This run uses the IHP SG13G2 PDK with a modified .lib file. The gates' delay, capacitance and power values were changed, so the results differ from those of the original IHP SG13G2. The other PDK files (.lef, .gds, wire RC) are unchanged.

## config.mk

```make
export PLATFORM = ihp-sg13g2
export DESIGN_NAME = or1200_refill_arb
export DESIGN_NICKNAME = d
export VERILOG_FILES = /design/src/rtl/or1200_refill_pkg.sv /design/src/rtl/or1200_refill_pick.sv /design/src/rtl/or1200_refill_arb.sv
export SDC_FILE = /design/constraint.sdc
export NUM_CORES = 1
export LEC_CHECK = 0
export BUFFER_PORTS_ARGS = -buffer_cell sg13g2_buf_2
export CORE_ASPECT_RATIO = 1.5
export CORE_UTILIZATION = 41
export CTS_CLUSTER_SIZE = 6
export DETAILED_ROUTE_END_ITERATION = 7
export LIB_FILES = /design/modified/sg13g2_stdcell_typ_1p20V_25C.lib
export PLACE_DENSITY = 0.89
export RECOVER_POWER = 25
export SLEW_MARGIN = 20
export SYNTH_ARGS = -nofsm -noshare
export SYNTH_HDL_FRONTEND = slang
export SYNTH_HIERARCHICAL = 1
export SYNTH_SLANG_ARGS = --single-unit
```

## constraint.sdc

```tcl
create_clock -name clk -period 1.39 [get_ports clk]
set_input_delay 0.417 -clock clk [delete_from_list [all_inputs] [get_ports clk]]
set_output_delay 0.417 -clock clk [all_outputs]
set_load 0.005 [all_outputs]
```

## src/rtl/or1200_refill_pkg.sv

```systemverilog
// Shared types and constants for the IC/DC refill arbiter: FSM states,
// owner encoding, default burst length and the line-offset field bounds.
package or1200_refill_pkg;

    typedef enum logic [1:0] {
        ST_IDLE    = 2'd0,
        ST_IC_XFER = 2'd1,
        ST_DC_XFER = 2'd2
    } state_e;

    localparam logic OWN_IC = 1'b0;
    localparam logic OWN_DC = 1'b1;

    localparam int BURST_BEATS_DEF = 4;

    // Word offset inside a 16-byte line; the only address bits a burst walks.
    localparam int OFS_HI = 3;
    localparam int OFS_LO = 2;

endpackage

```

## src/rtl/or1200_refill_pick.sv

```systemverilog
// Combinational two-way picker between the IC and DC refill requests.
// OR1200_REFILL_ARB_RR_EN selects round-robin; otherwise DC has fixed priority.
module or1200_refill_pick
    import or1200_refill_pkg::*;
(
    input  logic ic_req,
    input  logic dc_req,
    input  logic last,
    output logic pick_ic,
    output logic pick_dc
);

`ifdef OR1200_REFILL_ARB_RR_EN
    always_comb begin
        pick_ic = 1'b0;
        pick_dc = 1'b0;
        if (ic_req && dc_req) begin
            // Both asking: the side that did not finish most recently wins.
            if (last == OWN_DC) pick_ic = 1'b1;
            else                pick_dc = 1'b1;
        end else begin
            pick_ic = ic_req;
            pick_dc = dc_req;
        end
    end
`else
    logic unused_last;
    assign unused_last = last;

    always_comb begin
        pick_ic = 1'b0;
        pick_dc = 1'b0;
        pick_dc = dc_req;
        pick_ic = ic_req & ~dc_req;
    end
`endif

endmodule

```

## src/rtl/or1200_refill_arb.sv

```systemverilog
// Shares one BIU port between the IC and DC refill FSMs, holding the grant for a
// single beat or a critical-word-first line burst. Arbitration mode: OR1200_REFILL_ARB_RR_EN.
module or1200_refill_arb
    import or1200_refill_pkg::*;
#(
    parameter int BURST_BEATS = BURST_BEATS_DEF,
    parameter int AW          = 32,
    parameter int DW          = 32
) (
    input  logic          clk,
    input  logic          rst,
    input  logic          ic_req,
    input  logic          ic_burst,
    input  logic [AW-1:0] ic_addr,
    output logic          ic_ack,
    output logic          ic_err,
    output logic [DW-1:0] ic_dat,
    input  logic          dc_req,
    input  logic          dc_burst,
    input  logic [AW-1:0] dc_addr,
    input  logic          dc_we,
    input  logic [DW-1:0] dc_wdat,
    output logic          dc_ack,
    output logic          dc_err,
    output logic [DW-1:0] dc_dat,
    output logic          biu_cyc,
    output logic          biu_stb,
    output logic          biu_cab,
    output logic          biu_we,
    output logic [AW-1:0] biu_adr,
    output logic [DW-1:0] biu_wdat,
    input  logic          biu_ack,
    input  logic          biu_err,
    input  logic [DW-1:0] biu_dat,
    output logic          gnt_ic,
    output logic          gnt_dc
);

    localparam logic [1:0] CNT_BURST = 2'(BURST_BEATS - 1);

    state_e        state_q, state_d;
    logic [1:0]    cnt_q, cnt_d;
    logic [AW-1:0] adr_q, adr_d;
    logic          burst_q, burst_d;
    logic          we_q, we_d;
    logic          last_q, last_d;

    logic pick_ic, pick_dc;
    logic owner_req;
    logic owner;
    logic dc_line;

    or1200_refill_pick u_pick (
        .ic_req  (ic_req),
        .dc_req  (dc_req),
        .last    (last_q),
        .pick_ic (pick_ic),
        .pick_dc (pick_dc)
    );

    always_ff @(posedge clk or negedge rst) begin
        if (!rst) begin
            state_q <= ST_IDLE;
            cnt_q   <= 2'd0;
            adr_q   <= '0;
            burst_q <= 1'b0;
            we_q    <= 1'b0;
            last_q  <= OWN_DC;
        end else begin
            state_q <= state_d;
            cnt_q   <= cnt_d;
            adr_q   <= adr_d;
            burst_q <= burst_d;
            we_q    <= we_d;
            last_q  <= last_d;
        end
    end

    // A DC burst write is illegal and is demoted to a single-beat write.
    assign dc_line   = dc_burst & ~dc_we;
    assign owner     = (state_q == ST_DC_XFER) ? OWN_DC : OWN_IC;
    assign owner_req = (state_q == ST_DC_XFER) ? dc_req : ic_req;

    always_comb begin
        state_d = state_q;
        cnt_d   = cnt_q;
        adr_d   = adr_q;
        burst_d = burst_q;
        we_d    = we_q;
        last_d  = last_q;
        case (state_q)
            ST_IDLE: begin
                if (pick_dc) begin
                    state_d = ST_DC_XFER;
                    adr_d   = dc_addr;
                    burst_d = dc_line;
                    we_d    = dc_we;
                    cnt_d   = dc_line ? CNT_BURST : 2'd0;
                end else if (pick_ic) begin
                    state_d = ST_IC_XFER;
                    adr_d   = ic_addr;
                    burst_d = ic_burst;
                    we_d    = 1'b0;
                    cnt_d   = ic_burst ? CNT_BURST : 2'd0;
                end
            end
            ST_IC_XFER, ST_DC_XFER: begin
                if (biu_err || !owner_req) begin
                    state_d = ST_IDLE;
                end else if (biu_ack) begin
                    if (cnt_q != 2'd0) begin
                        cnt_d                = cnt_q - 2'd1;
                        adr_d[OFS_HI:OFS_LO] = adr_q[OFS_HI:OFS_LO] + 2'd1;
                    end else begin
                        state_d = ST_IDLE;
                        last_d  = owner;
                    end
                end
            end
            default: state_d = ST_IDLE;
        endcase
    end

    always_comb begin
        gnt_ic   = (state_q == ST_IC_XFER);
        gnt_dc   = (state_q == ST_DC_XFER);
        biu_cyc  = gnt_ic | gnt_dc;
        biu_stb  = gnt_ic | gnt_dc;
        biu_cab  = (gnt_ic | gnt_dc) & burst_q;
        biu_we   = gnt_dc & we_q;
        biu_adr  = (gnt_ic | gnt_dc) ? adr_q : '0;
        biu_wdat = gnt_dc ? dc_wdat : '0;
        ic_ack   = gnt_ic & biu_ack & ~biu_err;
        ic_err   = gnt_ic & biu_err;
        ic_dat   = gnt_ic ? biu_dat : '0;
        dc_ack   = gnt_dc & biu_ack & ~biu_err;
        dc_err   = gnt_dc & biu_err;
        dc_dat   = gnt_dc ? biu_dat : '0;
    end

endmodule

```

## ihp-sg13g2_excerpts/config.mk

```make
# From ihp-sg13g2/config.mk (excerpt)
# A value set with ?= is a default, which the design's own settings replace.
export DONT_USE_CELLS += \
sg13g2_lgcp_1 \
sg13g2_sighold \
sg13g2_slgcp_1 \
sg13g2_dfrbp_2
export CORE_MARGIN ?= 17.5
export PLACE_DENSITY ?= 0.65
export MIN_ROUTING_LAYER    ?= Metal2
export MAX_ROUTING_LAYER    ?= Metal5
```

## ihp-sg13g2_excerpts/tech.lef

```lef
# From ihp-sg13g2/lef/sg13g2_tech.lef (excerpt)
LAYER Metal2
  TYPE ROUTING ;
  DIRECTION VERTICAL ;
  PITCH 0.48 ;
  WIDTH 0.20 ;
END Metal2
LAYER Metal3
  TYPE ROUTING ;
  DIRECTION HORIZONTAL ;
  PITCH 0.42 ;
  WIDTH 0.20 ;
END Metal3
LAYER Metal4
  TYPE ROUTING ;
  DIRECTION VERTICAL ;
  PITCH 0.48 ;
  WIDTH 0.20 ;
END Metal4
LAYER Metal5
  TYPE ROUTING ;
  DIRECTION HORIZONTAL ;
  PITCH 0.42 ;
  WIDTH 0.20 ;
END Metal5
# From ihp-sg13g2/lef/sg13g2_stdcell.lef (excerpt)
SITE CoreSite
  CLASS CORE ;
  SIZE 0.48 BY 3.78 ;
END CoreSite
```

## ihp-sg13g2_excerpts/setRC.tcl

```tcl
# From ihp-sg13g2/setRC.tcl (excerpt)
# kohm/um and pF/um, for estimates until the routed wires are extracted.
set_layer_rc -layer Metal2 -resistance 2.53519E-03 -capacitance 1.69121E-04
set_layer_rc -layer Metal3 -resistance 1.54329E-03 -capacitance 1.82832E-04
set_layer_rc -layer Metal4 -resistance 6.31424E-04 -capacitance 1.66454E-04
set_layer_rc -layer Metal5 -resistance 6.84051E-04 -capacitance 8.57431E-05
set_wire_rc -signal -resistance 2.07259E-03 -capacitance 1.73072E-04
set_wire_rc -clock -resistance 2.48603E-03 -capacitance 1.44812E-04
```

## ihp-sg13g2_excerpts/modified/cells.lib

```liberty
/* Modified .lib (not the original IHP SG13G2 values) */
/* An excerpt, not the whole library; the values are the modified ones that the flow read. Cells:
   for some kinds of gate, the type with the most total area after synthesis of run 1. It also
   covers part of the worst setup path after synthesis of run 1. Delay tables are given for some
   arcs of that path, cut to the rows and columns near its slews and loads. Of an arc's conditions,
   only those that set its delay on the path are kept. The other tables are samples, cut to their
   first index points. Everything else is left out. */
/* /design/modified/sg13g2_stdcell_typ_1p20V_25C.lib (modified) */
library (sg13g2_stdcell_typ_1p20V_25C) {
  delay_model : table_lookup;
  capacitive_load_unit (1,pf);
  leakage_power_unit : "1pW";
  time_unit : "1ns";
  voltage_unit : "1V";
  nom_voltage : 1.2;
  power_lut_template (POWER_7x7ds1) {
    variable_1 : input_transition_time;
    variable_2 : total_output_net_capacitance;
  }
  lu_table_template (TIMING_DELAY_7x7ds1) {
    variable_1 : input_net_transition;
    variable_2 : total_output_net_capacitance;
  }
  power_lut_template (passive_POWER_7x1ds1) {
    variable_1 : input_transition_time;
  }
  cell (sg13g2_a21oi_1) {
    area : 9.072;
    cell_leakage_power : 95.0159;
    pin (Y) {
      direction : "output";
      function : "!((A1*A2)+B1)";
      timing () {
        related_pin : "A1";
        timing_sense : negative_unate;
        timing_type : combinational;
        cell_rise (TIMING_DELAY_7x7ds1) {
          index_1 ("0.0186, 0.0966");
          index_2 ("0.001, 0.0234, 0.039");
          values ( \
            "0.0440956, 0.167981, 0.252612", \
            "0.0682889, 0.198492, 0.283522" \
          );
        }
      }
      internal_power () {
        related_pin : "B1";
        rise_power (POWER_7x7ds1) {
          index_1 ("0.0186, 0.0966, 0.174");
          index_2 ("0.001, 0.0234, 0.039");
          values ( \
            "0.00213864, 0.00256534, 0.00252598", \
            "0.00208195, 0.00232801, 0.00237381", \
            "0.00222881, 0.00225501, 0.00231175" \
          );
        }
      }
    }
    pin (A1) {
      direction : "input";
      capacitance : 0.00331531;
    }
    pin (A2) {
      direction : "input";
      capacitance : 0.00335444;
    }
    pin (B1) {
      direction : "input";
      capacitance : 0.00316612;
    }
  }
  cell (sg13g2_and2_1) {
    area : 9.072;
    cell_leakage_power : 132.106;
    pin (X) {
      direction : "output";
      function : "(A*B)";
      timing () {
        related_pin : "B";
        timing_sense : positive_unate;
        timing_type : combinational;
        cell_rise (TIMING_DELAY_7x7ds1) {
          index_1 ("0.0186, 0.0966, 0.174");
          index_2 ("0.001, 0.0234");
          values ( \
            "0.0644866, 0.127133", \
            "0.0926216, 0.155987", \
            "0.111803, 0.176258" \
          );
        }
      }
      internal_power () {
        related_pin : "B";
        rise_power (POWER_7x7ds1) {
          index_1 ("0.0186, 0.0966, 0.174");
          index_2 ("0.001, 0.0234, 0.039");
          values ( \
            "0.00937661, 0.00985955, 0.00986237", \
            "0.00908078, 0.0095131, 0.00962869", \
            "0.00902689, 0.00938727, 0.00942898" \
          );
        }
      }
    }
    pin (A) {
      direction : "input";
      capacitance : 0.00233916;
    }
    pin (B) {
      direction : "input";
      capacitance : 0.00233323;
    }
  }
  cell (sg13g2_buf_8) {
    area : 23.5872;
    cell_leakage_power : 568.006;
    pin (X) {
      direction : "output";
      function : "A";
      timing () {
        related_pin : "A";
        timing_sense : positive_unate;
        timing_type : combinational;
        cell_rise (TIMING_DELAY_7x7ds1) {
          index_1 ("0.0186, 0.0966, 0.174, 0.3294");
          index_2 ("0.001, 0.1872, 0.312");
          values ( \
            "0.045255, 0.104256, 0.139788", \
            "0.0758796, 0.135833, 0.171245", \
            "0.0958036, 0.157347, 0.192683", \
            "0.124614, 0.189772, 0.224822" \
          );
        }
      }
    }
    pin (A) {
      direction : "input";
      capacitance : 0.00856578;
    }
  }
  cell (sg13g2_dfrbpq_1) {
    area : 48.9888;
    cell_leakage_power : 638.145;
    pin (Q) {
      direction : "output";
      function : "IQ";
      timing () {
        related_pin : "CLK";
        timing_sense : non_unate;
        timing_type : rising_edge;
        cell_rise (TIMING_DELAY_7x7ds1) {
          index_1 ("0.0186, 0.0966");
          index_2 ("0.001, 0.0234, 0.039");
          values ( \
            "0.143807, 0.203832, 0.243682", \
            "0.178372, 0.238926, 0.278883" \
          );
        }
      }
    }
    pin (CLK) {
      direction : "input";
      capacitance : 0.00335131;
      internal_power () {
        rise_power (passive_POWER_7x1ds1) {
          index_1 ("0.0186, 0.0966");
          values ( \
            "0.0112677, 0.0108737" \
          );
        }
      }
    }
    pin (D) {
      direction : "input";
      capacitance : 0.00171774;
    }
    pin (RESET_B) {
      direction : "input";
      capacitance : 0.00615486;
    }
    ff (IQ,IQN) {
      clear : "RESET_B'";
      clocked_on : "CLK";
      next_state : "D";
    }
  }
  cell (sg13g2_inv_1) {
    area : 5.4432;
    cell_leakage_power : 78.124;
    pin (Y) {
      direction : "output";
      function : "!(A)";
      timing () {
        related_pin : "A";
        timing_sense : negative_unate;
        timing_type : combinational;
        cell_rise (TIMING_DELAY_7x7ds1) {
          index_1 ("0.0186, 0.0966, 0.174");
          index_2 ("0.001, 0.0234");
          values ( \
            "0.0141896, 0.0585789", \
            "0.027485, 0.0878915", \
            "0.0341269, 0.111111" \
          );
        }
      }
    }
    pin (A) {
      direction : "input";
      capacitance : 0.00298215;
    }
  }
  cell (sg13g2_mux2_1) {
    area : 18.144;
    cell_leakage_power : 229.095;
    pin (X) {
      direction : "output";
      function : "(!S*A0)+(S*A1)";
      timing () {
        related_pin : "A0";
        timing_sense : positive_unate;
        timing_type : combinational;
        cell_rise (TIMING_DELAY_7x7ds1) {
          index_1 ("0.0186, 0.0966, 0.174");
          index_2 ("0.001, 0.0234");
          values ( \
            "0.0575442, 0.108982", \
            "0.0834113, 0.135091", \
            "0.101014, 0.153344" \
          );
        }
      }
    }
    pin (A0) {
      direction : "input";
      capacitance : 0.00311422;
    }
    pin (A1) {
      direction : "input";
      capacitance : 0.00323076;
    }
    pin (S) {
      direction : "input";
      capacitance : 0.00565635;
    }
  }
  cell (sg13g2_nand2b_1) {
    area : 9.072;
    cell_leakage_power : 176.207;
    pin (Y) {
      direction : "output";
      function : "!(!A_N*B)";
      timing () {
        related_pin : "A_N";
        timing_sense : positive_unate;
        timing_type : combinational;
        cell_rise (TIMING_DELAY_7x7ds1) {
          index_1 ("0.0186, 0.0966, 0.174");
          index_2 ("0.001, 0.0234, 0.039");
          values ( \
            "0.0343793, 0.0775916, 0.106315", \
            "0.0563911, 0.0999801, 0.128827", \
            "0.0702735, 0.114261, 0.143063" \
          );
        }
      }
    }
    pin (A_N) {
      direction : "input";
      capacitance : 0.00235429;
    }
    pin (B) {
      direction : "input";
      capacitance : 0.00317664;
    }
  }
  cell (sg13g2_nor2b_1) {
    area : 9.072;
    cell_leakage_power : 132.863;
    pin (Y) {
      direction : "output";
      function : "!(A+!B_N)";
      timing () {
        related_pin : "A";
        timing_sense : negative_unate;
        timing_type : combinational;
        cell_rise (TIMING_DELAY_7x7ds1) {
          index_1 ("0.0186, 0.0966, 0.174");
          index_2 ("0.001, 0.0234, 0.039");
          values ( \
            "0.0356752, 0.169769, 0.260839", \
            "0.0588366, 0.205394, 0.296579", \
            "0.0713225, 0.23917, 0.331794" \
          );
        }
      }
    }
    pin (A) {
      direction : "input";
      capacitance : 0.00409287;
    }
    pin (B_N) {
      direction : "input";
      capacitance : 0.0031723;
    }
  }
  cell (sg13g2_o21ai_1) {
    area : 9.072;
    cell_leakage_power : 106.378;
    pin (Y) {
      direction : "output";
      function : "!((A1+A2)*B1)";
      timing () {
        related_pin : "A1";
        timing_sense : negative_unate;
        timing_type : combinational;
        cell_rise (TIMING_DELAY_7x7ds1) {
          index_1 ("0.0186, 0.0966, 0.174");
          index_2 ("0.001, 0.0234");
          values ( \
            "0.0728572, 0.243753", \
            "0.10393, 0.279075", \
            "0.124134, 0.309304" \
          );
        }
      }
    }
    pin (A1) {
      direction : "input";
      capacitance : 0.00316926;
    }
    pin (A2) {
      direction : "input";
      capacitance : 0.00314016;
    }
    pin (B1) {
      direction : "input";
      capacitance : 0.00301705;
    }
  }
  cell (sg13g2_xor2_1) {
    area : 14.5152;
    cell_leakage_power : 158.943;
    pin (X) {
      direction : "output";
      function : "(A^B)";
      timing () {
        related_pin : "A";
        timing_sense : positive_unate;
        timing_type : combinational;
        when : "!B";
        cell_rise (TIMING_DELAY_7x7ds1) {
          index_1 ("0.0186, 0.0966, 0.174");
          index_2 ("0.0234, 0.039");
          values ( \
            "0.213866, 0.307935", \
            "0.251502, 0.345804", \
            "0.276751, 0.370868" \
          );
        }
      }
    }
    pin (A) {
      direction : "input";
      capacitance : 0.00540055;
    }
    pin (B) {
      direction : "input";
      capacitance : 0.00482747;
    }
  }
}
```

Results with the modified .lib:
**After elaboration in Yosys (flattened, before gate mapping)**

Index checks and enable logic that the tools add are counted.

- Register bits after elaboration: 38
- Input port bits: 137
- Output and inout bits: 138
- Logic and storage cells: 69

- Add/sub/neg operators: 2
- Equality and inequality tests: 8
- Muxes and demuxes: 29
- Bitwise gates (word level): 14
- Reductions and logical operators: 10

Operators with widths:

| kind | count |
|---|---|
| 32-bit 2-to-1 mux | 6 |
| 2-bit 2-to-1 mux | 15 |
| 2-bit case mux with 2 select lines | 3 |
| 1-bit bitwise AND | 10 |
| 3-bit != test (second input constant) | 3 |
| 2-bit != test (second input constant) | 3 |
| 2-bit nonzero test | 3 |
| 1-bit 2-to-1 mux | 5 |
| 5-bit AND reduction | 1 |
| 1-bit inverter | 3 |
| 3-bit AND reduction | 1 |
| 2-bit by 1-bit adder with 2-bit output (second input constant) | 1 |
| 2-bit by 1-bit equality test with 1-bit output (second input constant) | 1 |
| 2-bit equality test (second input constant) | 1 |
| 2-bit logical NOT | 1 |
| 2-bit AND reduction | 1 |
| 2-bit OR reduction | 1 |
| 2-bit by 1-bit subtractor with 2-bit output (second input constant) | 1 |
| 1-bit logical NOT | 1 |
| 1-bit logical OR | 1 |
| 1-bit bitwise OR | 1 |

**Depth between registers and ports, before layout**

Gate-level depths: netlist of run 1.

- Depth in word-level cells: 6
- Depth in mapped cells: 7
- Depth with buffers taken out: 5

**By module**

Netlist of run 1, hierarchy kept.

Modules (own cells, without submodules):

| module | instances | cells an instance | area an instance (um^2) | sequential area each (um^2) |
|---|---|---|---|---|
| or1200_refill_arb | 1 | 381 | 5069.4 | 1910.6 |
| or1200_refill_pick | 1 | 2 | 20.0 | 0.0 |

**Least setup slack after synthesis of run 1**

Ideal clock, no wire load.

- Path kind: flip-flop to output port
- Start point: reg state_q[0]
- End point: out biu_adr[10]
- Arrival: 0.721 ns
- Data required time: 0.973 ns
- Setup slack: 0.252 ns
- Cell stages (with the launch flop): 6
- Path buffers: 3
- Path through: dfrbpq_1 > buf_8 > xor2_1 > buf_8 > buf_4 > and2_1

- Longest elaborated chain between the ends: 3
- Elaborated cells on any way between the ends: 4
- Classes of those cells: eq/ne (2); mux (1); bitwise (1)

Ends and longest elaborated chain:

| item | line | RTL |
|---|---|---|
| from (decl) | or1200_refill_arb.sv:41 | `state_e state_q, state_d;` |
| from (signal assigned) | or1200_refill_arb.sv:70 | `state_q <= state_d;` |
| 2-bit by 1-bit equality test with 1-bit output or 2-bit equality test (tied branches) | or1200_refill_arb.sv:125, or1200_refill_arb.sv:126 |  |
| 1-bit bitwise OR (*) | or1200_refill_arb.sv:131 | `biu_adr = (gnt_ic \| gnt_dc) ? adr_q : '0;` |
| 32-bit 2-to-1 mux (*) | or1200_refill_arb.sv:131 |  |
| to (decl) | or1200_refill_arb.sv:30 | `output logic [AW-1:0] biu_adr,` |

Mark *: on every way between the ends. The rest lies on a longest branch, timed or not.

**Final worst setup path of run 1**

- Start point: reg state_q[0]
- End point: out ic_dat[6]

- Longest elaborated chain between the ends: 2

Ends and longest elaborated chain:

| item | line | RTL |
|---|---|---|
| 2-bit by 1-bit equality test with 1-bit output | or1200_refill_arb.sv:125 | `gnt_ic = (state_q == ST_IC_XFER);` |
| 32-bit 2-to-1 mux | or1200_refill_arb.sv:135 | `ic_dat = gnt_ic ? biu_dat : '0;` |
| to (decl) | or1200_refill_arb.sv:17 | `output logic [DW-1:0] ic_dat,` |

Every way passes these cells.

**The excerpt's cells in the synthesized netlist of run 1**

Cells by type:

| cell | count | area (um^2) |
|---|---|---|
| dfrbpq_1 | 39 | 1910.6 |
| and2_1 | 131 | 1188.4 |
| a21oi_1 | 66 | 598.8 |
| nor2b_1 | 31 | 281.2 |
| buf_8 | 7 | 165.1 |
| nand2b_1 | 7 | 63.5 |
| mux2_1 | 3 | 54.4 |
| o21ai_1 | 6 | 54.4 |
| inv_1 | 5 | 27.2 |
| xor2_1 | 1 | 14.5 |
| types not in the excerpt (13) | 87 | 731.2 |
| all cells | 383 | 5089.4 |

**Slew, load and delay along the worst setup path after synthesis of run 1**

Ideal clock, no wire load.

- Path kind: flip-flop to output port
- Launch clock arrival: 0.0000 ns

Arcs:

| cell | pins | transitions | slew at the input (ns) | fanout | load (pF) | cell delay (ns) |
|---|---|---|---|---|---|---|
| dfrbpq_1 | CLK -> Q | rise -> rise | 0.0000 | 1 | 0.0087 | 0.1562 |
| buf_8 | A -> X | rise -> rise | 0.0430 | 9 | 0.0358 | 0.0659 |
| xor2_1 | A -> X | rise -> rise | 0.0261 | 6 | 0.0240 | 0.2208 |
| buf_8 | A -> X | rise -> rise | 0.2323 | 10 | 0.0365 | 0.1186 |
| buf_4 | A -> X | rise -> rise | 0.0331 | 10 | 0.0238 | 0.0788 |
| and2_1 | B -> X | rise -> rise | 0.0335 | 1 | 0.0050 | 0.0811 |

- Arrival: 0.7214 ns
- Data required time: 0.9730 ns
- Setup slack: 0.2516 ns

Results with the modified .lib:
==> results of run 1 <==
==> stage by stage <==
step | cell area (µm²) | power (µW) | utilization, %
floorplan | 5010 | 2620 | -
global placement | 7540 | 3220 | 63.5
detailed placement | 7540 | 3270 | 63.5
CTS | 7700 | 3880 | 64.8
global route | 7710 | 4070 | 65.0
finish | 7710 | 3870 | 65.0
==> cell type report <==
cell class	instances	area, µm²
inverter	4	23.6
timing repair buffer	330	2920
sequential	38	1860
fill	649	4160
multi-input combinational	305	2750
clock buffer	11	160
==> placed cells by master (no fill, tap or decap), drive strengths merged <==
cell type and n:
a22oi 1, mux2 2, nand2 7, nand3b 4
a21o 4, nor2 38, inv 4, nor3 1
nand2b 7, buf 341, nand3 3, o21ai 6
a21oi 66, xor2 1, dfrbpq 38, a221oi 1
and2 131, nor2b 33
==> report_power, final <==
group / total [µW] / internal (µW) / switching [µW]
logic: 1300 / 722 / 576
registers: 1960 / 1850 / 113
clock network: 605 / 339 / 266
total: 3870 / 2910 / 954
==> how the worst min path moves through the flow <==
stage | from | end | slack (ns) | cells past startpoint
after floorplan | adr_q[2]$_DFFE_PN0P_ | adr_q[2]$_DFFE_PN0P_ | 0.24 | 2
after global routing | adr_q[2]$_DFFE_PN0P_ | adr_q[2]$_DFFE_PN0P_ | 0.29 | 2
after global placement | adr_q[2]$_DFFE_PN0P_ | adr_q[2]$_DFFE_PN0P_ | 0.27 | 2
after detailed placement | adr_q[2]$_DFFE_PN0P_ | adr_q[2]$_DFFE_PN0P_ | 0.26 | 2
final | adr_q[2]$_DFFE_PN0P_ | adr_q[2]$_DFFE_PN0P_ | 0.27 | 2
after CTS | adr_q[2]$_DFFE_PN0P_ | adr_q[2]$_DFFE_PN0P_ | 0.27 | 2
==> worst max-delay path: stages (launching register included) <==
cell	delay (ns)
dfrbpq_1	0.19
nor2b_2	0.18
buf_1	0.15
and2_1	0.11
buf_2	0.07
==> state kept, by name, indices dropped and copies added (netlist names) <==
register	cells
adr_q	32
state_q	2
burst_q	1
cnt_q	2
we_q	1
==> routing by layer <==
layer	vias to the layer above	share of wire (%)
Metal1	1856	-
Metal2	1563	48
Metal3	84	48
Metal4	2	2.9
Metal5	-	0.13
==> what timing repair did <==
| item | 4_1_cts | 5_1_grt |
|---|---|---|
| hold endpoints to repair | 0 | 0 |
| endpoints found under the setup margin | 0 | 69 |
| setup buffers | 0 | 2 |
| resized for setup | 0 | 10 |
==> flow_summary.yaml, run 1 <==
setup_path:
  critPathLaunchType: "register"
  startpoint: "state_q[0]$_DFFE_PN0P_"
  r2r-start: "state_q[0]$_DFFE_PN0P_"
  crit_path_max_fanout: 8
  r2r-end: "adr_q[17]$_DFFE_PN0P_"
  crit_type: "reg -> out"
  r2r_cells: 8
  crit_path_end_kind: "output pin"
  endpoint: "ic_dat[6]"
  crit_required_ns: 0.97
  r2r_setup_slack_ns: 0.23
  cp.arrival_ns: 0.87
drt:
  drtIter0Drc: 238
  dr_wl_metal3_um: 8580
  routed_wl_um: 17700
  first_pass_iters: 4
  wire_per_inst_um: 25.7
  drc: 0
  num_vias: 3505
  viasPerCell: 5.09
  drt-metal2-wl_um: 8580
  route.antenna.remaining_nets: 0
  metal4_length_um: 519
power_and_ir_drop:
  peakVddDrop_mv: 8.40
  leakage_uw: 0.284
  p_per_area_nw_per_um2: 501
timing:
  drv_fanout: 0
  fin_crit_ns: 1.29
  skew_ns: 0.00233
  setup_viol: 0
  maxSlewViolCount: 0
  finalWorstSetupSlack_ns: 0.0982
  setup_tns_ns: 0
  fin_hold_ws_ns: 0.272
  max_slew.worst_pin.slew_ns: 0.223
  rsz0062_at_grt: "no"
  hold_viol_final: 0
  relSlewSlack_pct: 91.1
  fin_crit_sh_pct: 92.9
  fmax_mhz: 774
die:
  ios: 275
  num_rows: 35
  fp.dieH_um: 170
  taps: 0
  dieWidth_um: 125
  start_util_pct: 42.2
  dieArea_um2: 21300
  core_area_um2: 11900
place:
  dp_hpwl_um: 15600
  port_buffers: 274
  dp.cells: 675
  pre_cts_slack_ns: 0.0705
  gp_congestion: 0.622
global_routing:
  grt_max_degree: 9
  overflow: 0
  globalRoutemetal4Util_pct: 0.293
  grt_pass1_wl_um: 25400
  track_usage_pct: 11.0
  grt_pass1_vias: 3490
  grt-busiest-layer: "Metal2"
  metal2_usage_pct: 27.5
  antenna_found_initial: 0
  use_metal3_pct: 17.5
final_layout:
  stdcell_count: 688
  area_delta_synth_final_pct: 54.0
  nets: 825
  drive_above_1_share_pct: 43.5
  diodes: 0
clock_tree:
  insertion_delay_ns: 0.17
  cts_buffer_depth: 2
  numCtsBuffers: 9
  cts_tree: "done"
  cts_num_sinks: 38
  path_clk_slew_ns: 0.04
  clock-root-buffer: "buf_4"
  htree_levels: 3
  ctsHoldBuffers: 0
run_status:
  status: "complete, no violations"
logic_synthesis:
  netlist_instances: 379
  ys_warn_count: 4
  synth_fp_nets: 516
  avgSynthCellArea_um2: 13.2
  syn_area_um2: 5010
min_path:
  hold_path.class: "reg -> reg"
job:
  maxCapViolCount: 0
No activity file was read; power rests on OpenSTA's default activity.
==> run 2, diff against run 1 <==
==> constraint.sdc (replaced) <==
create_clock -name clk -period 1.39 [get_ports clk]
set_input_delay 0.0695 -clock clk [delete_from_list [all_inputs] [get_ports clk]]
set_output_delay 0.0695 -clock clk [all_outputs]
set_load 0.005 [all_outputs]
Results with the modified .lib:
==> run 2 against run 1 <==
- via count increased by 0.23%
- combinational power about the same
- largest cell class unchanged
- die area unchanged
- sequential cell count unchanged
- core utilization shrank 0.076 points
- clock skew up 0.00079 ns
- sequential power about the same
==> flow_summary.yaml, run 2 (synthesized netlist as in run 1, its figures left out) <==
global_routing:
  grt_max_degree: 9
  grt_pass1_vias: 3456
  overflow: 0
  track_usage_pct: 10.7
  grt_pass1_wl_um: 25000
  antenna_found_initial: 0
die:
  start_util_pct: 42.2
  num_rows: 35
  ios: 275
  core_area_um2: 11900
  fp.dieH_um: 170
  dieArea_um2: 21300
  dieWidth_um: 125
  taps: 0
final_layout:
  seq_area_um2: 1860
  fin_util_pct: 64.9
  area_delta_synth_final_pct: 53.8
  fill_cells: 622
  largest_reg_flops: 32
  reg.largest.list: "adr_q (32), cnt_q (2), state_q (2)"
  layout_common_cells: "buf_2, and2_1, a21oi_1"
  diodes: 0
  regMostFlops: "adr_q"
  drive_above_1_share_pct: 41.5
  multi_input_area_um2: 2750
  final_common_cell: "buf_2"
  nets: 824
run_status:
  status: "complete, no violations"
drt:
  metal4_length_um: 536
  routed_wl_um: 17200
  dr_wl_metal3_um: 8530
  first_pass_iters: 5
  drtIter0Drc: 220
  drc: 0
  num_vias: 3513
  route.antenna.remaining_nets: 0
  wire_per_inst_um: 25.1
  viasPerCell: 5.11
  drt-metal2-wl_um: 8170
clock_tree:
  path_clk_slew_ns: 0.04
  ctsHoldBuffers: 0
  clock-root-buffer: "buf_4"
  numCtsBuffers: 9
  cts_setup_buffers: 0
  cts_buffer_depth: 2
  htree_levels: 3
  insertion_delay_ns: 0.17
  cts_num_sinks: 38
  cts_tree: "done"
  post_cts_resized: 0
setup_path:
  crit_required_ns: 1.32
  crit_type: "reg -> out"
  crit_path_end_kind: "output pin"
  crit_path_max_fanout: 8
  critPathLaunchType: "register"
  cp.arrival_ns: 1.12
timing:
  max_slew.worst_pin.slew_ns: 0.364
  setup_tns_ns: 0
  relSlewSlack_pct: 85.5
  rsz0062_at_grt: "no"
  fin_crit_sh_pct: 85.4
  maxSlewViolCount: 0
  fin_crit_ns: 1.19
  skew_ns: 0.00312
  hold_viol_final: 0
  drv_fanout: 0
  fmax_mhz: 842
  setup_viol: 0
power_and_ir_drop:
  leakage_uw: 0.292
  p_per_area_nw_per_um2: 501
  internal-power_uw: 2910
  peakVddDrop_mv: 5.74
  seqPwrFrac_pct: 50.9
  p_sw_share_pct: 24.5
  pwr-share-comb_pct: 33.6
  power.share.clock_pct: 15.6
  power.switching_uw: 947
place:
  port_buffers: 274
  dp_hpwl_um: 15400
  gp_congestion: 0.604
job:
  maxCapViolCount: 0
min_path:
  hold_path.class: "in -> reg"
==> run 2: changes by cell type in the layout (fill, tap and decap cells not counted) <==
cell,before,now
inv_2,1,0
buf_8,0,2
buf_2,283,270
buf_4,12,11
inv_1,3,4
dfrbpq_2,1,0
buf_1,46,57
dfrbpq_1,37,38
==> run 2: cell type report <==
type / instances / share of cell area (%)
clock buffer: 11 / 2.07
inverter: 4 / 0.283
multi-input combinational: 305 / 35.7
sequential: 38 / 24.2
timing repair buffer: 329 / 37.8
==> run 2: final timing paths <==
kind / start / endpoint / slack [ns] / cells past startpoint
min: dc_we / we_q$_DFFE_PN0P_ / 0.06 / 3
min reg2reg: we_q$_DFFE_PN0P_ / we_q$_DFFE_PN0P_ / 0.28 / 2
max reg2reg: state_q[1]$_DFFE_PN0P_ / adr_q[9]$_DFFE_PN0P_ / 0.27 / 6
max in group asynchronous: rst / adr_q[16]$_DFFE_PN0P_ / 0.75 / 3
min in group asynchronous: rst / adr_q[30]$_DFFE_PN0P_ / 0.17 / 1
max: state_q[1]$_DFFE_PN0P_ / biu_adr[9] / 0.20 / 5
==> run 2: routing by layer <==
metal | vias up | global-route usage (%) | part of all wire, %
Metal1 | 1856 | - | -
Metal2 | 1563 | 26.1 | 47
Metal3 | 94 | 17.6 | 49
Metal4 | 0 | 0 | 3.1
Metal5 | - | 0 | 0
==> run 2: worst max-delay path, stage by stage (launching register included) <==
cell and delay (ns):
dfrbpq_1 0.21, xor2_1 0.34, buf_8 0.14, buf_2 0.09
and2_1 0.09, buf_2 0.06
==> run 2: power groups by stage <==
| stage | clock [µW] | sequential (µW) | combinational, µW |
|---|---|---|---|
| after floorplan | 0 | 1940 | 687 |
| after global placement | 0 | 1970 | 1260 |
| after detailed placement | 0 | 1980 | 1300 |
| after CTS | 613 | 1970 | 1310 |
| after global routing | 656 | 1990 | 1420 |
| final | 601 | 1960 | 1300 |
==> run 2: through the flow <==
step | cells | hold slack [ns] | instance area [µm²] | setup WS, ns | total power [µW]
2_1_floorplan | 379 | 0.159 | 5010 | 0.570 | 2620
3_3_place_gp | 676 | 0.231 | 7560 | 0.390 | 3230
3_5_place_dp | 676 | 0.239 | 7560 | 0.318 | 3280
4_1_cts | 687 | 0.0530 | 7720 | 0.177 | 3890
5_1_grt | 687 | 0.0557 | 7710 | 0.101 | 4060
6_report | 687 | 0.0564 | 7710 | 0.203 | 3860
==> run 3, diff against run 2 <==
--- a/config.mk
+++ b/config.mk
@@ -7,14 +7,13 @@
 export LEC_CHECK = 0
 export BUFFER_PORTS_ARGS = -buffer_cell sg13g2_buf_2
 export CORE_ASPECT_RATIO = 1.5
-export CORE_UTILIZATION = 41
+export CORE_UTILIZATION = 43
 export CTS_CLUSTER_SIZE = 6
 export DETAILED_ROUTE_END_ITERATION = 7
 export LIB_FILES = /design/modified/sg13g2_stdcell_typ_1p20V_25C.lib
-export PLACE_DENSITY = 0.89
+export PLACE_DENSITY = 0.93
 export RECOVER_POWER = 25
 export SLEW_MARGIN = 20
 export SYNTH_ARGS = -nofsm -noshare
 export SYNTH_HDL_FRONTEND = slang
-export SYNTH_HIERARCHICAL = 1
 export SYNTH_SLANG_ARGS = --single-unit
==> constraint.sdc (replaced) <==
create_clock -name clk -period 1.5 [get_ports clk]
set_input_delay 0.075 -clock clk [delete_from_list [all_inputs] [get_ports clk]]
set_output_delay 0.075 -clock clk [all_outputs]
set_load 0.005 [all_outputs]
Results with the modified .lib:
==> run 3 against run 2 <==
- synthesized cell count up 3.2%
- first-iteration DRC count up 1.4%
- via count up 4.7%
- sequential share of layout area down 0.25 points
- count of clock-buffer cells in the layout unchanged
- synthesized area up 1.8%
- sequential power down 8%
- die area down 2.2%
- design area up 1.1%
- critical path depth up 2
- largest power group unchanged
- routed wire length up 6.8%
==> flow_summary.yaml, run 3 <==
clock_tree:
  numCtsBuffers: 9
  cts_buffer_depth: 2
  insertion_delay_ns: 0.17
  post_cts_resized: 0
  path_clk_slew_ns: 0.04
  cts_tree: "done"
  cts_setup_buffers: 0
  clock-root-buffer: "buf_4"
  cts_num_sinks: 38
  ctsHoldBuffers: 0
  htree_levels: 3
global_routing:
  globalRoutemetal4Util_pct: 0.563
  grt_max_degree: 9
  track_usage_pct: 11.6
  grt-busiest-layer: "Metal2"
  antenna_found_initial: 0
  grt_pass1_vias: 3564
  use_metal3_pct: 18.1
  overflow: 0
  grt_pass1_wl_um: 26900
  metal2_usage_pct: 29.1
power_and_ir_drop:
  pwr-share-comb_pct: 33.5
  internal-power_uw: 2660
  p_sw_share_pct: 25.4
  peakVddDrop_mv: 4.92
  seqPwrFrac_pct: 50.6
  power.share.clock_pct: 15.9
  power.switching_uw: 908
  leakage_uw: 0.250
  p_per_area_nw_per_um2: 459
logic_synthesis:
  ys_seq_elements: 38
  synth_xor_area_share_pct: 0.285
  synth_top_area_share_pct: 36.5
  netlist_instances: 391
  synth-simple-area-share_pct: 41.1
  synth_cell_types: 29
  synthTopCellsByArea: "dfrbpq_1, and2_1, a21oi_1, nor2_1, buf_2"
  syn_area_um2: 5100
  ys_seq_area_share_pct: 36.5
  synth_comb_area_leader: "simple AND/OR/NAND/NOR gates"
  synthMuxAreaShare_pct: 0.356
  ys_warn_count: 1
  yosysMostFrequentCell: "and2_1"
  synth_compound_area_share_pct: 14.9
  yosysTopAreaCell: "dfrbpq_1"
  avgSynthCellArea_um2: 13.0
  ys.flop_type: "dfrbpq_1"
  synth_common_cells: "and2_1, a21oi_1, dfrbpq_1"
  synth_fp_nets: 528
die:
  dieWidth_um: 124
  num_rows: 34
  ios: 275
  taps: 0
  core_area_um2: 11400
  dieArea_um2: 20900
  fp.dieH_um: 168
  start_util_pct: 44.9
setup_path:
  slowest_delay_ns: 0.23
  cp_slowest_cell: "dfrbpq_1"
  crit_path_max_fanout: 8
  critPathLaunchType: "register"
  r2r-start: "state_q[0]$_DFFE_PN0P_"
  r2r_cells: 7
  cp.arrival_ns: 1.20
  path_depth: 7
  crit_top_cell: "buf_1"
  crit_type: "reg -> out"
  crit_path_end_kind: "output pin"
  r2r_setup_slack_ns: 0.34
  crit_chain: "buf_1, inv_1, nor2_2, buf_1, buf_1, and2_1, buf_2"
  critPathTopFamily: "buffers and inverters"
  startpoint: "state_q[0]$_DFFE_PN0P_"
  r2r-end: "adr_q[19]$_DFFE_PN0P_"
  crit_required_ns: 1.42
  crit_buf_inv: 5
place:
  placed_cell_area_um2: 7650
  dp_hpwl_um: 16300
  port_buffers: 274
  gp_congestion: 0.692
timing:
  fin_crit_ns: 1.28
  drv_fanout: 0
  maxSlewViolCount: 0
  max_slew.worst_pin.slew_ns: 0.286
  fmax_mhz: 783
  fin_crit_sh_pct: 85.1
  skew_ns: 0.00260
  setup_tns_ns: 0
  rsz0062_at_grt: "no"
  relSlewSlack_pct: 88.6
  hold_viol_final: 0
  setup_viol: 0
final_layout:
  regMostFlops: "adr_q"
  drive_above_1_share_pct: 40.9
  nets: 833
  final_common_cell: "buf_2"
  layout_common_cells: "buf_2, and2_1, a21oi_1"
  stdcell_area_um2: 7790
  diodes: 0
  reg.largest.list: "adr_q (32), cnt_q (2), state_q (2)"
  largest_reg_flops: 32
  fill_cells: 606
  area_delta_synth_final_pct: 52.6
drt:
  route.antenna.remaining_nets: 0
  drtIter0Drc: 223
  routed_wl_um: 18400
  wire_per_inst_um: 26.5
  num_vias: 3677
  first_pass_iters: 4
  viasPerCell: 5.28
  drc: 0
min_path:
  hold_path_startpoint: "dc_we"
  hold_depth: 3
  min_to: "we_q$_DFFE_PN0P_"
  hold_path.class: "in -> reg"
job:
  maxCapViolCount: 0
run_status:
  status: "complete, no violations"
run 3: worst min-delay path, stage by stage:
cell,delay [ns]
buf_2,0.06
nand3b_1,0.03
o21ai_1,0.05
run 3: layer usage:
layer,vias to the layer above,part of all wire (%),wire length [µm]
Metal5,-,0,0
Metal4,0,4.6,850
Metal3,138,45,8380
Metal2,1636,50,9190
Metal1,1903,-,-
run 3: how the worst max path moves through the flow:
stage,slack (ns),endpoint
3_5_place_dp,0.43,adr_q[19]$_DFFE_PN0P_
6_report,0.22,ic_dat[23]
2_1_floorplan,0.72,adr_q[3]$_DFFE_PN0P_
5_1_grt,0.14,ic_dat[30]
4_1_cts,0.24,ic_dat[30]
3_3_place_gp,0.48,adr_q[20]$_DFFE_PN0P_
run 3: power groups by stage:
stage / Clock, µW / Sequential [µW] / Combinational, µW
6_report: 569 / 1810 / 1200
2_1_floorplan: 0 / 1790 / 619
5_1_grt: 620 / 1830 / 1310
4_1_cts: 580 / 1810 / 1210
3_5_place_dp: 0 / 1830 / 1200
3_3_place_gp: 0 / 1820 / 1170
run 3: layout make-up:
| cell class | instances | area (µm²) | area share (%) |
|---|---|---|---|
| sequential | 38 | 1860 | 23.9 |
| clock buffer | 11 | 160 | 2.05 |
| timing repair buffer | 326 | 2860 | 36.7 |
| inverter | 5 | 27.2 | 0.349 |
| multi-input combinational | 316 | 2880 | 37.0 |
run 3: logic make-up after synthesis:
family,Yosys count
AO/OA/AOI/OAI,81
flip-flops,38
buffers and inverters,37
XOR/XNOR,1
AND/OR/NAND/NOR,233
multiplexers,1
run 3: per-stage QoR:
stage                     worst slack (ns)  hold WS, ns  util, %  power, µW  cells
after global routing                 0.139       0.0909     68.6       3760    696
after floorplan                      0.724        0.164        -       2410    391
after global placement               0.482        0.238     67.4       2980    685
final                                0.223       0.0838     68.6       3570    696
after CTS                            0.238       0.0764     68.8       3600    696
after detailed placement             0.429        0.258     67.4       3030    685
